## src/rtl/tick_gen_pkg.sv

```systemverilog
// Shared definitions for the multi-channel tick generator: channel state
// encoding and the elaboration-time divisor width check.
package tick_gen_pkg;

  typedef enum logic {
    ST_IDLE = 1'b0,
    ST_RUN  = 1'b1
  } ch_state_t;

  // True when div is representable in an unsigned field of the given width.
  function automatic bit div_fits(input longint unsigned div, input int unsigned width);
    if (width >= 64) return 1'b1;
    return (div >> width) == 64'd0;
  endfunction

endpackage

```

## src/rtl/tick_gen_multi_channel.sv

```systemverilog
// One tick channel: shadow/active divisor pair, period counter and the
// IDLE/RUN sequencer producing a registered one-cycle tick.
module tick_channel
  import tick_gen_pkg::*;
#(
  parameter int unsigned          CNT_W   = 27,
  parameter logic [CNT_W-1:0]     DEF_DIV = '0
) (
  input  logic             clk100Mhz,
  input  logic             rst_n,
  input  logic             en,
  input  logic             mode,
  input  logic             start,
  input  logic             div_we,
  input  logic [CNT_W-1:0] div_in,
  output logic             tick,
  output logic             active
);

  ch_state_t        state, state_nxt;
  logic [CNT_W-1:0] cnt, cnt_nxt;
  logic [CNT_W-1:0] div_shd;
  logic [CNT_W-1:0] div_act, div_act_nxt;
  logic             mode_l, mode_nxt;
  logic             tick_nxt;

  always_comb begin
    state_nxt   = state;
    cnt_nxt     = cnt;
    div_act_nxt = div_act;
    mode_nxt    = mode_l;
    tick_nxt    = 1'b0;
    case (state)
      ST_IDLE: begin
        if (en && (!mode || start)) begin
          state_nxt   = ST_RUN;
          cnt_nxt     = '0;
          div_act_nxt = div_shd;
          mode_nxt    = mode;
        end
      end
      ST_RUN: begin
        // Priority: disable, then retrigger, then terminal count.
        if (!en) begin
          state_nxt = ST_IDLE;
          cnt_nxt   = '0;
        end else if (start) begin
          cnt_nxt     = '0;
          div_act_nxt = div_shd;
        end else if (cnt == div_act - CNT_W'(1)) begin
          cnt_nxt     = '0;
          tick_nxt    = 1'b1;
          div_act_nxt = div_shd;
          if (mode_l) state_nxt = ST_IDLE;
        end else begin
          cnt_nxt = cnt + CNT_W'(1);
        end
      end
      default: state_nxt = ST_IDLE;
    endcase
  end

  always_ff @(posedge clk100Mhz or negedge rst_n) begin
    if (!rst_n) begin
      state   <= ST_IDLE;
      cnt     <= '0;
      div_shd <= DEF_DIV;
      div_act <= DEF_DIV;
      mode_l  <= 1'b0;
      tick    <= 1'b0;
    end else begin
      state   <= state_nxt;
      cnt     <= cnt_nxt;
      div_act <= div_act_nxt;
      mode_l  <= mode_nxt;
      tick    <= tick_nxt;
      if (div_we) div_shd <= div_in;
    end
  end

  assign active = (state == ST_RUN);

endmodule

```

## src/rtl/tick_gen_multi.sv

```systemverilog
// NUM_CH-channel programmable tick generator: divisor write decode and
// validation, error pulse, and one tick_channel per channel.
module tick_gen_multi
  import tick_gen_pkg::*;
#(
  parameter  int unsigned CLK_FREQ      = 100_000_000,
  parameter  int unsigned DEF_TICK_FREQ = 1000,
  parameter  int unsigned NUM_CH        = 4,
  parameter  int unsigned CNT_W         = 27,
  localparam int unsigned CH_W          = (NUM_CH > 1) ? $clog2(NUM_CH) : 1
) (
  input  logic              clk100Mhz,
  input  logic              rst_n,
  input  logic [NUM_CH-1:0] en,
  input  logic [NUM_CH-1:0] mode,
  input  logic [NUM_CH-1:0] start,
  input  logic              cfg_we,
  input  logic [CH_W-1:0]   cfg_ch,
  input  logic [CNT_W-1:0]  cfg_div,
  output logic [NUM_CH-1:0] tick,
  output logic [NUM_CH-1:0] active,
  output logic              cfg_err
);

  localparam longint unsigned  DEF_DIV_L = 64'(CLK_FREQ) / 64'(DEF_TICK_FREQ);
  localparam logic [CNT_W-1:0] DEF_DIV   = CNT_W'(DEF_DIV_L);

  if (!div_fits(DEF_DIV_L, CNT_W)) begin : g_bad_cnt_w
    $error("tick_gen_multi: CNT_W too narrow to hold CLK_FREQ/DEF_TICK_FREQ");
  end
  if (NUM_CH < 1 || NUM_CH > 16) begin : g_bad_num_ch
    $error("tick_gen_multi: NUM_CH must be in 1..16");
  end

  logic ch_ok, div_ok, cfg_ok;

  // Channel index can exceed NUM_CH only when NUM_CH is not a power of two.
  assign ch_ok  = {1'b0, cfg_ch} < (CH_W + 1)'(NUM_CH);
  assign div_ok = cfg_div >= CNT_W'(2);
  assign cfg_ok = ch_ok && div_ok;

  always_ff @(posedge clk100Mhz or negedge rst_n) begin
    if (!rst_n) cfg_err <= 1'b0;
    else        cfg_err <= cfg_we && !cfg_ok;
  end

  for (genvar i = 0; i < NUM_CH; i++) begin : g_ch
    logic we;
    assign we = cfg_we && cfg_ok && (cfg_ch == CH_W'(i));

    tick_channel #(
      .CNT_W   (CNT_W),
      .DEF_DIV (DEF_DIV)
    ) u_ch (
      .clk100Mhz (clk100Mhz),
      .rst_n     (rst_n),
      .en        (en[i]),
      .mode      (mode[i]),
      .start     (start[i]),
      .div_we    (we),
      .div_in    (cfg_div),
      .tick      (tick[i]),
      .active    (active[i])
    );
  end

endmodule
```

## config.mk

```make
export PLATFORM = asap7
export DESIGN_NAME = tick_gen_multi
export DESIGN_NICKNAME = d
export VERILOG_FILES = /design/src/rtl/tick_gen_pkg.sv /design/src/rtl/tick_gen_multi_channel.sv /design/src/rtl/tick_gen_multi.sv
export SDC_FILE = /design/constraint.sdc
export NUM_CORES = 1
export LEC_CHECK = 0
export ABC_AREA = 1
export BUFFER_PORTS_ARGS = -buffer_cell BUFx2_ASAP7_75t_R
export CAP_MARGIN = 30
export CORE_MARGIN = 1
export CORE_UTILIZATION = 30
export CORNER = TC
export CTS_CLUSTER_DIAMETER = 25
export DETAILED_ROUTE_END_ITERATION = 7
export MAX_ROUTING_LAYER = M5
export SYNTH_ARGS = -nofsm -noshare
export SYNTH_HDL_FRONTEND = slang
export SYNTH_SLANG_ARGS = --single-unit
```

## constraint.sdc

```tcl
# times in ps, capacitances in fF
create_clock -name clk100Mhz -period 615 [get_ports clk100Mhz]
set_input_delay 30.75 -clock clk100Mhz [delete_from_list [all_inputs] [get_ports clk100Mhz]]
set_output_delay 30.75 -clock clk100Mhz [all_outputs]
set_load 1 [all_outputs]
```

* After elaboration in Yosys (flattened, before gate mapping)
Cells that the tools add are included.
** Cells by class
- Add/sub/neg operators :: 8
- Order comparisons :: 1
- Equal/unequal tests :: 19
- Muxes and demuxes :: 80
- Bitwise gates (word level) :: 4
- Reductions and logical operators :: 28
** Operators with widths (count)
- $mux W27 :: 32
- $pmux W27 S2 :: 8
- $add A27 B1 Y27 const B :: 4
- $eq A27 B27 Y1 :: 4
- $sub A27 B1 Y27 const B :: 4
- $mux W1 :: 36
- $ge A27 B2 Y1 const B :: 1
- $ne A3 B3 Y1 const B :: 4
- $reduce_and A3 Y1 :: 4
- $logic_and A1 B1 Y1 :: 10
- $ne A2 B1 Y1 const B :: 4
- $ne A2 B2 Y1 const B :: 4
- $pmux W1 S2 :: 4
- $reduce_and A2 Y1 :: 4
- $logic_not A1 Y1 :: 5
- $eq A2 B2 Y1 const B :: 2
- $logic_or A1 B1 Y1 :: 4
- $not A1 Y1 :: 4
- $eq A2 B1 Y1 const B :: 1
- $logic_not A2 Y1 :: 1
** Storage, ports and cells
- Register bits :: 337
- Input bits :: 44
- Output and inout bits :: 9

* Logic depth before layout (Yosys ltp)
Gate-level depths: netlist (run 1).
- Depth in word-level cells :: 6
- Gate-level depth with buffers :: 18
- Mapped depth without buffers :: 15

* Hierarchy
From an unflattened synthesis (run 1), not the netlist that was laid out.
** Second synthesis, totals
- Cell total of the unflattened synthesis :: 2628
- Area total of the unflattened synthesis :: 358.814 µm²
** Modules (own cells, without submodules)
- tick_channel :: times used 4, cells each 647, area an instance 88.792 µm²
- tick_gen_multi :: times used 1, cells each 40, area an instance 3.645 µm²

* Worst setup path before layout (run 1)
OpenSTA, ideal clock, no wires.
- Path type :: reg2reg
- Start :: reg g_ch[1].u_ch.div_act[1]
- End :: reg g_ch[1].u_ch.div_act[8]
- Library setup time :: 22.8 ps
- Data arrival time :: 458.8 ps
- Required time :: 592.2 ps
- Slack :: 133.4 ps
- Cell stages (with the launch flop) :: 16
- Cell sequence :: DFFASRHQNx1 > NAND2x2 > NOR2x1 > NAND2x1 > NOR2x2 > NAND2x1 > NOR2x1 > XOR2x2 > XOR2x2 > NOR2x1 > INVx1 > NOR2x1 > AOI21x1 > BUFx6f > OAI21x1 > NAND2x1
** On the way
- Longest elaborated chain between the ends :: 4
** RTL lines
- start: declaration :: RTL line tick_gen_multi_channel.sv:23 : logic [CNT_W-1:0] div_act, div_act_nxt;
- start signal: assignment :: RTL line tick_gen_multi_channel.sv:74 : div_act <= div_act_nxt;
- $sub A27 B1 Y27 :: RTL line tick_gen_multi_channel.sv:50 : end else if (cnt == div_act - CNT_W'(1)) begin
- $eq A27 B27 Y1 :: RTL line tick_gen_multi_channel.sv:50
- $ne A3 B3 Y1 (no source line)
- $reduce_and A3 Y1 (no source line)
No other way between the ends.
A chain may end at the register's enable or synchronous reset.

* Worst setup path after layout (run 1)
- Start :: reg g_ch[1].u_ch.div_act[1]
- End :: reg g_ch[1].u_ch.div_act[26]
Same word-level chain as after synthesis.

==> flow_metrics.tcl, run 1 <==
set metrics [dict create \
    cap_violations 0 \
    hpwl_mm 5.02 \
    synth_area_per_cell_um2 0.134 \
    tns_ps 0 \
    worst-r2r-setup-slack_ps 78 \
    startpoint_type "register" \
    worstPathRequired_ps 685 \
    cts_setup_buffers 0 \
    drive_above_1_share_pct 18.7 \
    endpoint_kind "register" \
    yosys.area.top_type "DFFASRHQNx1" \
    die_h_um 36.2 \
    diodes 0 \
    syn_area_um2 350 \
    clk_latency_ps 99 \
    cts_root_buffer "BUFx8" \
    io_buffers 52 \
    ant_nets 0 \
    grt_pass1_wl_mm 10.9 \
    dpl_cell_area_um2 373 \
    finalHoldViolCount 2 \
    ys_seq_area_share_pct 36.5 \
    worstPathCellList "NAND2x2 > NOR2x1 > BUFx3 > NAND2x1 > NOR2x1 > NAND2x1 > XOR2x2 > NOR2x1 > NOR2x1 > NAND2x1 > INVx1 > NAND2x1 > NOR2x1 > AOI21x1 > BUFx6f > OAI21x1 > NAND2x1" \
    nFillCells 5522 \
    routed-via-count 22100 \
    initial_core_util_pct 30.2 \
    clock_power_share_pct 25.2 \
    clockBufferDepth 3 \
    setup_viol 0 \
    cts_buffers 22 \
    slowest_delay_ps 80 \
    critPathLaunch "g_ch[1].u_ch.div_act[1]" \
    die_w_um 36.2 \
    slew_violations 0 \
    cts.hold.buffers_added 142 \
    synth_top_area_share_pct 36.5 \
    ir_worst_vdd_mv 3.45 \
    seqPwrFrac_pct 33.2 \
    combPwrFrac_pct 41.6 \
    grt_max_degree 86 \
    final_common_cell "INVx1" \
    violations "negative hold slack" \
    h-tree-depth 1 \
    syn_inst 2611 \
    synth_area_leaders "DFFASRHQNx1 36%, NAND2x1 8.1%, NAND3x1 7.7%, NOR2x1 7.3%, XOR2x2 7.3%" \
    syn_to_final_growth_pct 12.3 \
    gp_congestion 0.613 \
    cts.sinks 337 \
    grt_usage_pct 8.27 \
    viasPerCell 6.47 \
    tightestPinTransition_ps 282 \
    postLayoutCellArea_um2 393 \
    routedWlPerCell_um 2.01 \
    hold_class "input pin to asynchronous set/reset pin" \
    floorplan.rows 126 \
    status "complete, but fails checks" \
    drc 0 \
    crit_family "simple AND/OR/NAND/NOR gates" \
    period_share_pct 87.2 \
    core_area_um2 1160 \
    wirelength_mm 6.90 \
    ys_warn_count 1 \
    final_cell_mix "425 x INVx1, 337 x DFFASRHQNx1, 337 x TIEHIx1" \
    die-area_um2 1310 \
    cts_resized 0 \
    cp.arrival_ps 607 \
    rsz0062_at_grt "false" \
    path_buf_inv 3 \
    hold_ws_ps -3.91 \
    max_freq_mhz 1860 \
    path_clk_slew_ps 19 \
    grt_overflow 0 \
    rr_startpoint "g_ch[1].u_ch.div_act[1]" \
    period_needed_ps 537 \
    p_int_uw 1280 \
    relSlewSlack_pct 11.8 \
    drt-initial-drc-count 440 \
    grt_pass1_vias 20500 \
    power_leakage_uw 0.248 \
    ys_ff_latch 337 \
    num-nets-final 3138 \
    slowest_stage "DFFASRHQNx1" \
    p_sw_share_pct 41.5 \
    switchingPower_uw 910 \
    fin_worst_skew_ps 12.5 \
    worstSetupPathType "register to register" \
    cts_tree "done" \
    yosys.cell_types.count 38 \
    p_per_area_nw_per_um2 5570 \
    cp_max_fo 22 \
    first_pass_iters 4 \
    io-pin-count 53 \
]
-- cells by family (layout without fill, tap and decap cells) --
group | Yosys count | after routing | share of synthesized area, %
AOI/OAI and AO/OA | 503 | 503 | 15.5
xor gates and xnor gates | 221 | 221 | 10.1
buffers and inverters | 533 | 695 | 7.90
DFF | 337 | 337 | 36.5
other | 1 | 337 | 0.0125
and+or+nand+nor | 1016 | 1016 | 30.0
-- final cells by class --
cell class                      instances  area [µm²]  share of cell area, %
Clock inverter                          8        2.03                  0.515
Inverter                              431        18.9                   4.82
Multi-Input combinational cell       1740         195                   49.5
Tie cell                              337        14.7                   3.75
Timing Repair Buffer                  225        17.6                   4.47
Clock buffer                           31        8.16                   2.08
Tap cell                              316        9.21                   2.34
Sequential cell                       337         128                   32.5
-- power groups by stage --
stage               sequential, µW  combinational (µW)  clock [µW]
global route                   736                 962         581
floorplan                      716                 816           0
CTS                            729                 916         562
detailed placement             741                 891           0
finish                         727                 912         552
global placement               740                 887           0
-- cell usage after synthesis --
| library cell | n |
|---|---|
| BUFx2 | 71 |
| AND2x4 | 1 |
| OR2x2 | 9 |
| NAND3x1 | 168 |
| AOI21x1 | 142 |
| BUFx4 | 2 |
| NOR3x1 | 30 |
| INVx1 | 427 |
| BUFx12f | 2 |
| AND2x2 | 52 |
| XOR2x1 | 1 |
| OR3x1 | 34 |
| OA22x2 | 1 |
| AO21x1 | 158 |
| NOR2x1 | 294 |
| AND5x1 | 3 |
| NAND2x1 | 326 |
| AND4x1 | 19 |
| NAND2x2 | 8 |
| AND3x1 | 49 |
| BUFx3 | 17 |
| XOR2x2 | 160 |
| XNOR2x2 | 59 |
| DFFASRHQNx1 | 337 |
| OAI21x1 | 177 |
| BUFx4f | 3 |
| OAI22x1 | 1 |
| INVx2 | 4 |
| OR5x1 | 2 |
| AOI211x1 | 6 |
| OR4x1 | 15 |
| TIEHIx1 | 1 |
| XNOR2x1 | 1 |
| AOI22x1 | 2 |
| NOR2x2 | 4 |
| OA21x2 | 16 |
| BUFx6f | 7 |
| NAND3x2 | 2 |
-- flip-flops by register name (all words and copies together) (netlist names) --
| signal | count |
|---|---|
| g_ch.u_ch.div_shd | 108 |
| g_ch.u_ch.active | 4 |
| g_ch.u_ch.mode_l | 4 |
| g_ch.u_ch.cnt | 108 |
| g_ch.u_ch.div_act | 108 |
| g_ch.u_ch.tick | 4 |
| cfg_err | 1 |
-- metrics by stage --
| step | util [%] | instances | setup slack [ps] | power [µW] |
|---|---|---|---|---|
| 3_3_place_gp | 32.1 | 3244 | 92.5 | 1630 |
| 4_1_cts | 33.9 | 3425 | 78.2 | 2210 |
| 2_1_floorplan | - | 2947 | 133 | 1530 |
| 5_1_grt | 33.9 | 3425 | 49.2 | 2280 |
| 6_report | 33.9 | 3425 | 78.4 | 2190 |
| 3_5_place_dp | 32.1 | 3244 | 88.2 | 1630 |
-- routing by layer --
layer  global-route usage (%)  routed length (µm)
M2                       16.2                2980
M3                       12.9                3400
M4                      0.890                 406
M5                      0.796                 119
M6                          -                   0
M7                          -                   0
-- tightest hold or removal path: stages --
cell and delay, ps:
BUFx2 13, BUFx2 16, BUFx8 23, BUFx6f 37
-- final timing paths --
check | endpoint | cells after the start
setup / recovery | g_ch[1].u_ch.div_act[26] | 17
hold / removal | g_ch[1].u_ch.div_shd[23] | 4
setup reg to reg | g_ch[1].u_ch.div_act[26] | 17
hold reg to reg | g_ch[0].u_ch.active | 2
max in group asynchronous | g_ch[1].u_ch.div_shd[16] | 4
min in group clk100Mhz | g_ch[1].u_ch.div_shd[8] | 4
(Power assumes the default switching activity.)
==> inputs of run 2 (changes only) <==
PLACE_DENSITY = 0.55   (was not set)
==> run 2 against run 1 <==
The run now ends clean. Via count fell by 0.12%. Sequential share of layout area rose by 0.41 points. Worst setup slack improved by 4.0 ps. Clock-buffer cell count fell by 7. Hold slack improved by 11 ps. Global-route usage rose by 0.31 points. Largest power group unchanged.
==> flow_metrics.tcl, run 2 (synthesis results as in run 1) <==
set metrics [dict create \
    hold_depth 4 \
    dp_slack_ps 82.5 \
    ir_worst_vdd_mv 2.82 \
    drive_above_1_share_pct 17.5 \
    wl_m2_mm 3.17 \
    die_h_um 36.2 \
    cts_buffers 21 \
    grt_pass1_wl_mm 11.1 \
    die_w_um 36.2 \
    status "finished, final reports clean" \
    power_leakage_uw 0.243 \
    final_common_cell "INVx1" \
    wirelength_mm 7.15 \
    grt_usage_pct 8.58 \
    diodes 0 \
    hold_class "input pin to register" \
    ant_nets 0 \
    viasPerCell 6.54 \
    drt-initial-drc-count 419 \
    rr_startpoint "g_ch[3].u_ch.div_act[1]" \
    die-area_um2 1310 \
    finalHoldViolCount 0 \
    routed-via-count 22100 \
    grt_pass1_vias 19900 \
    final_cell_mix "425 x INVx1, 337 x DFFASRHQNx1, 337 x TIEHIx1" \
    worstPathCellList "NAND2x2 > NOR2x2 > NAND2x2 > NOR2x2 > NAND2x2 > INVx1 > NAND3x1 > OAI21x1 > INVx1 > OAI21x1 > NAND2x1 > NOR2x1 > AOI21x1 > BUFx3 > OAI21x1 > NAND2x1" \
    routedWlPerCell_um 2.11 \
    relSlewSlack_pct 14.2 \
    routed.top_layer "M5" \
    gp_congestion 0.603 \
    syn_to_final_growth_pct 10.9 \
    wl_m4_um 349 \
    fin_worst_skew_ps 9.71 \
    clockBufferDepth 3 \
    cap_violations 0 \
    initial_core_util_pct 30.2 \
    cts_resized 0 \
    grt_overflow 0 \
    wl_m3_mm 3.54 \
    cts_root_buffer "BUFx8" \
    worstSetupPathType "register to register" \
    reg2reg_depth 16 \
    slowest_delay_ps 89 \
    grt_max_degree 141 \
    period_needed_ps 533 \
    postLayoutSetupSlackWorst_ps 82.5 \
    slew_violations 0 \
    tns_ps 0 \
    cp_max_fo 27 \
    io-pin-count 53 \
    floorplan.rows 126 \
    hpwl_mm 5.14 \
    p_per_area_nw_per_um2 5460 \
    cts_tree "done" \
    worstHoldStart "cfg_div[9]" \
    first_pass_iters 4 \
    endpoint_kind "register" \
    cp.arrival_ps 602 \
    drc 0 \
    top_regs "g_ch.u_ch.cnt: 108 flops, g_ch.u_ch.div_act: 108 flops, g_ch.u_ch.div_shd: 108 flops" \
    max_freq_mhz 1880 \
    setup_viol 0 \
    cts.sinks 337 \
    num-nets-final 3094 \
    core_area_um2 1160 \
    h-tree-depth 1 \
    path_clk_slew_ps 18 \
    tightestPinTransition_ps 275 \
    clk_latency_ps 96 \
    startpoint_type "register" \
    critPathLaunch "g_ch[3].u_ch.div_act[1]" \
    rsz0062_at_grt "false" \
    period_share_pct 86.6 \
    io_buffers 52 \
    slowest_stage "DFFASRHQNx1" \
    worstPathRequired_ps 684 \
]
-- run 2: cell count changes in the layout (fill, tap and decap cells not counted), sizes merged --
cell and change:
BUF -50, INV +8, CKINVDC -3
-- run 2: per-layer routing --
metal,up-vias,GRT usage (%)
M3,606,13.5
M2,12700,16.9
M4,66,0.843
M5,0,0.751
M7,-,-
M1,8725,-
M6,0,-
-- run 2: critical path, delay by kind of cell (launching register included) --
kind	cells	cell delay [ps]
compound gates	4	80
buf+inv	3	96
simple gates	9	229
flops	1	89
-- run 2: report_power, final --
part	total, µW	switching, µW	leakage, µW	internal (µW)
clock network	490	251	0.0118	239
registers	728	114	0.0542	614
logic	902	532	0.177	369
-- run 2: cell type report --
type	count	area (µm²)
flip-flops and latches	337	128
clock inverters	13	1.44
fillers	5605	773
clock buffers	24	6.65
inverters	431	18.9
repair buffers	182	14.8
well taps	316	9.21
tie cells	337	14.7
multi-input cells	1740	195
-- run 2: final timing paths --
path | end | slack (ps)
max | g_ch[3].u_ch.div_act[21] | 82
min | g_ch[2].u_ch.div_shd[9] | 7
max reg2reg | g_ch[3].u_ch.div_act[21] | 82
min reg2reg | g_ch[2].u_ch.cnt[2] | 70
max in group asynchronous | g_ch[0].u_ch.div_act[15] | 397
min in group asynchronous | g_ch[1].u_ch.active | 10
-- run 2: what timing repair did --
action / 4_1_cts / 5_1_grt
endpoints found under the hold margin: 291 / 0
hold buffers: 95 / 0
setup buffers: 0 / 0
-- run 2: metrics by stage --
stage | cell area, µm² | hold slack, ps | utilization, % | power (µW) | std cells
after floorplan | 365 | 4.08 | - | 1530 | 2947
final | 388 | 7.21 | 33.5 | 2120 | 3380
after CTS | 388 | 0.227 | 33.4 | 2140 | 3379
after global placement | 373 | 32.6 | 32.1 | 1630 | 3247
after detailed placement | 373 | 32.3 | 32.1 | 1630 | 3247
after global routing | 388 | 1.62 | 33.5 | 2210 | 3380
==> inputs of run 3 (changes only) <==
ABC_AREA = not set   (was 1)
==> run 3 against run 2 <==
Non-clock buffer count decreased by 19. Sequential power decreased by 3%. Clock-buffer cell count increased by 1.
==> flow_metrics.tcl, run 3 <==
set metrics [dict create \
    status "finished, final reports clean" \
    reg2reg_depth 8 \
    synth_top_area_share_pct 44.4 \
    whs_endpoint "g_ch[0].u_ch.active" \
    setup_viol 0 \
    tightestPinTransition_ps 234 \
    hold_class "input pin to register" \
    drc 0 \
    period_share_pct 88.4 \
    slew_violations 0 \
    worst-r2r-setup-slack_ps 71 \
    grt_pass1_vias 17600 \
    ys_warn_count 1 \
    p_per_area_nw_per_um2 5000 \
    cts_tree "done" \
    finalHoldViolCount 0 \
    h-tree-depth 1 \
    cts.sinks 337 \
    period_needed_ps 544 \
    yosysMostFrequentCell "DFFASRHQNx1" \
    clk_latency_ps 95 \
    core_area_um2 951 \
    tns_ps 0 \
    synthFlopType "DFFASRHQNx1" \
    worstSetupPathType "register to register" \
    wl_m4_um 681 \
    postLayoutSetupSlackWorst_ps 71.2 \
    yosys.area.top_type "DFFASRHQNx1" \
    cp.arrival_ps 625 \
    async_reset_ff_share_pct 100 \
    hpwl_mm 4.33 \
    grt_pass1_wl_mm 9.84 \
    fin_worst_skew_ps 9.28 \
    die_h_um 33.0 \
    path_buf_inv 0 \
    drive_above_1_share_pct 26.9 \
    grt_max_degree 100 \
    top_regs "g_ch.u_ch.cnt: 108 flops, g_ch.u_ch.div_act: 108 flops, g_ch.u_ch.div_shd: 108 flops" \
    stdcell_count 2579 \
    cts.hold.buffers_added 91 \
    ant_nets 0 \
    cp_max_fo 27 \
    worstPathCellList "AND4x1 > AND5x1 > AND3x1 > OA21x2 > AND5x1 > AND4x1 > OAI21x1 > OA211x2" \
    synth_area_leaders "DFFASRHQNx1 44%, XNOR2x2 5.4%, AND3x1 5.2%, AOI21x1 5.2%, XOR2x2 4.5%" \
    diodes 0 \
    viasPerCell 7.56 \
    wl_m2_mm 2.59 \
    dp_slack_ps 86.0 \
    rr_startpoint "g_ch[0].u_ch.div_act[2]" \
    routed-via-count 19500 \
    gp_congestion 0.610 \
    reg2reg_to "g_ch[0].u_ch.cnt[21]" \
    clockBufferDepth 3 \
    crit_family "simple AND/OR/NAND/NOR gates" \
    cts_buffers 20 \
    relSlewSlack_pct 26.8 \
    final_cell_mix "337 x DFFASRHQNx1, 337 x TIEHIx1, 171 x AND3x1" \
    drt-initial-drc-count 506 \
    routedWlPerCell_um 2.51 \
    yosys.cell_types.count 45 \
    startpoint_type "register" \
    wirelength_mm 6.48 \
    grt_usage_pct 9.15 \
    endpoint_kind "register" \
    ir_worst_vdd_mv 2.72 \
    place_inst 2452 \
    syn_area_um2 288 \
    ys_ff_latch 337 \
    nFillCells 4362 \
    syn_inst 1876 \
    syn_to_final_growth_pct 11.9 \
    ys_seq_area_share_pct 44.4 \
    floorplan.rows 114 \
    cts_root_buffer "BUFx8" \
    max_freq_mhz 1840 \
    slowest_delay_ps 80 \
    rsz0062_at_grt "false" \
    wl_m3_mm 3.12 \
    worstPathRequired_ps 696 \
    io-pin-count 53 \
    grt_overflow 0 \
    cap_violations 0 \
    yosys-top-cells-count "337 x DFFASRHQNx1, 171 x AND3x1, 134 x AO21x1" \
    die-area_um2 1090 \
    die_w_um 33.0 \
    path_depth 8 \
    io_buffers 52 \
    first_pass_iters 4 \
    initial_core_util_pct 30.3 \
    synth_area_per_cell_um2 0.153 \
    slowest_stage "AND4x1" \
    power_leakage_uw 0.208 \
    worstHoldStart "mode[0]" \
    cts_setup_buffers 0 \
    path_clk_slew_ps 18 \
    num-nets-final 2323 \
    hold_depth 5 \
]
run 3: cell count changes after synthesis, sizes merged, moves of 32 or more:
cell,delta
OA211,+79
OA21,+32
INV,-344
AND3,+122
NOR2,-169
AND5,+35
NAND3,-162
XOR2,-80
OAI21,-128
AND4,+41
XNOR2,+37
NAND2,-270
run 3: through the flow:
step                      total power (µW)  area, µm²  hold WS [ps]  utilization (%)
after floorplan                       1050        302          4.08                -
after global placement                1100        306          45.5             32.2
after detailed placement              1110        306          46.9             32.2
after CTS                             1620        322         0.371             33.9
after global routing                  1660        322          2.28             33.9
final                                 1610        322          6.54             33.9
run 3: cell families (layout without fill, tap and decap cells):
logic type / count (synthesis) / count (layout) / synth area share [%]
other cells: 1 / 337 / 0.0152
simple gates: 688 / 688 / 23.0
buf+inv: 205 / 286 / 4.90
fa+ha+maj: 1 / 1 / 0.0456
xor+xnor: 178 / 178 / 9.93
compound gates: 466 / 466 / 17.7
flops: 337 / 337 / 44.4
run 3: routing by layer:
layer  part of all wire [%]  GRT usage (%)  vias up
M1                        -              -     7094
M2                       40           17.5    11400
M3                       48           13.9      943
M4                       11           2.12       64
M5                      1.5          0.807        0
M6                        0              -        0
M7                        0              -        -
run 3: layout make-up:
type	count	area (µm²)	area share (%)
multi-input cells	1333	146	45.3
flip-flops and latches	337	128	39.7
tie cells	337	14.7	4.58
repair buffers	163	12.7	3.94
well taps	286	8.34	2.59
clock buffers	25	6.95	2.16
inverters	87	3.81	1.18
clock inverters	11	1.85	0.575
run 3: power breakdown:
group          internal (µW)  switching [µW]
Sequential               597             111
Clock                    251             252
Combinational            208             190
Total                   1060             554
run 3: worst max path at each step:
stage,startpoint,endpoint,slack [ps]
floorplan,g_ch[3].u_ch.div_act[1],g_ch[3].u_ch.div_act[11],143
global placement,g_ch[3].u_ch.div_act[1],g_ch[3].u_ch.cnt[26],88
detailed placement,g_ch[0].u_ch.div_act[2],g_ch[0].u_ch.cnt[22],86
CTS,g_ch[0].u_ch.div_act[2],g_ch[0].u_ch.cnt[21],79
global route,g_ch[0].u_ch.div_act[1],g_ch[0].u_ch.cnt[21],58
finish,g_ch[0].u_ch.div_act[2],g_ch[0].u_ch.cnt[21],71
run 3: tightest hold or removal path: cells and delay by family:
| family | cells | cell delay, ps |
|---|---|---|
| buf+inv | 3 | 50 |
| compound gates | 2 | 32 |
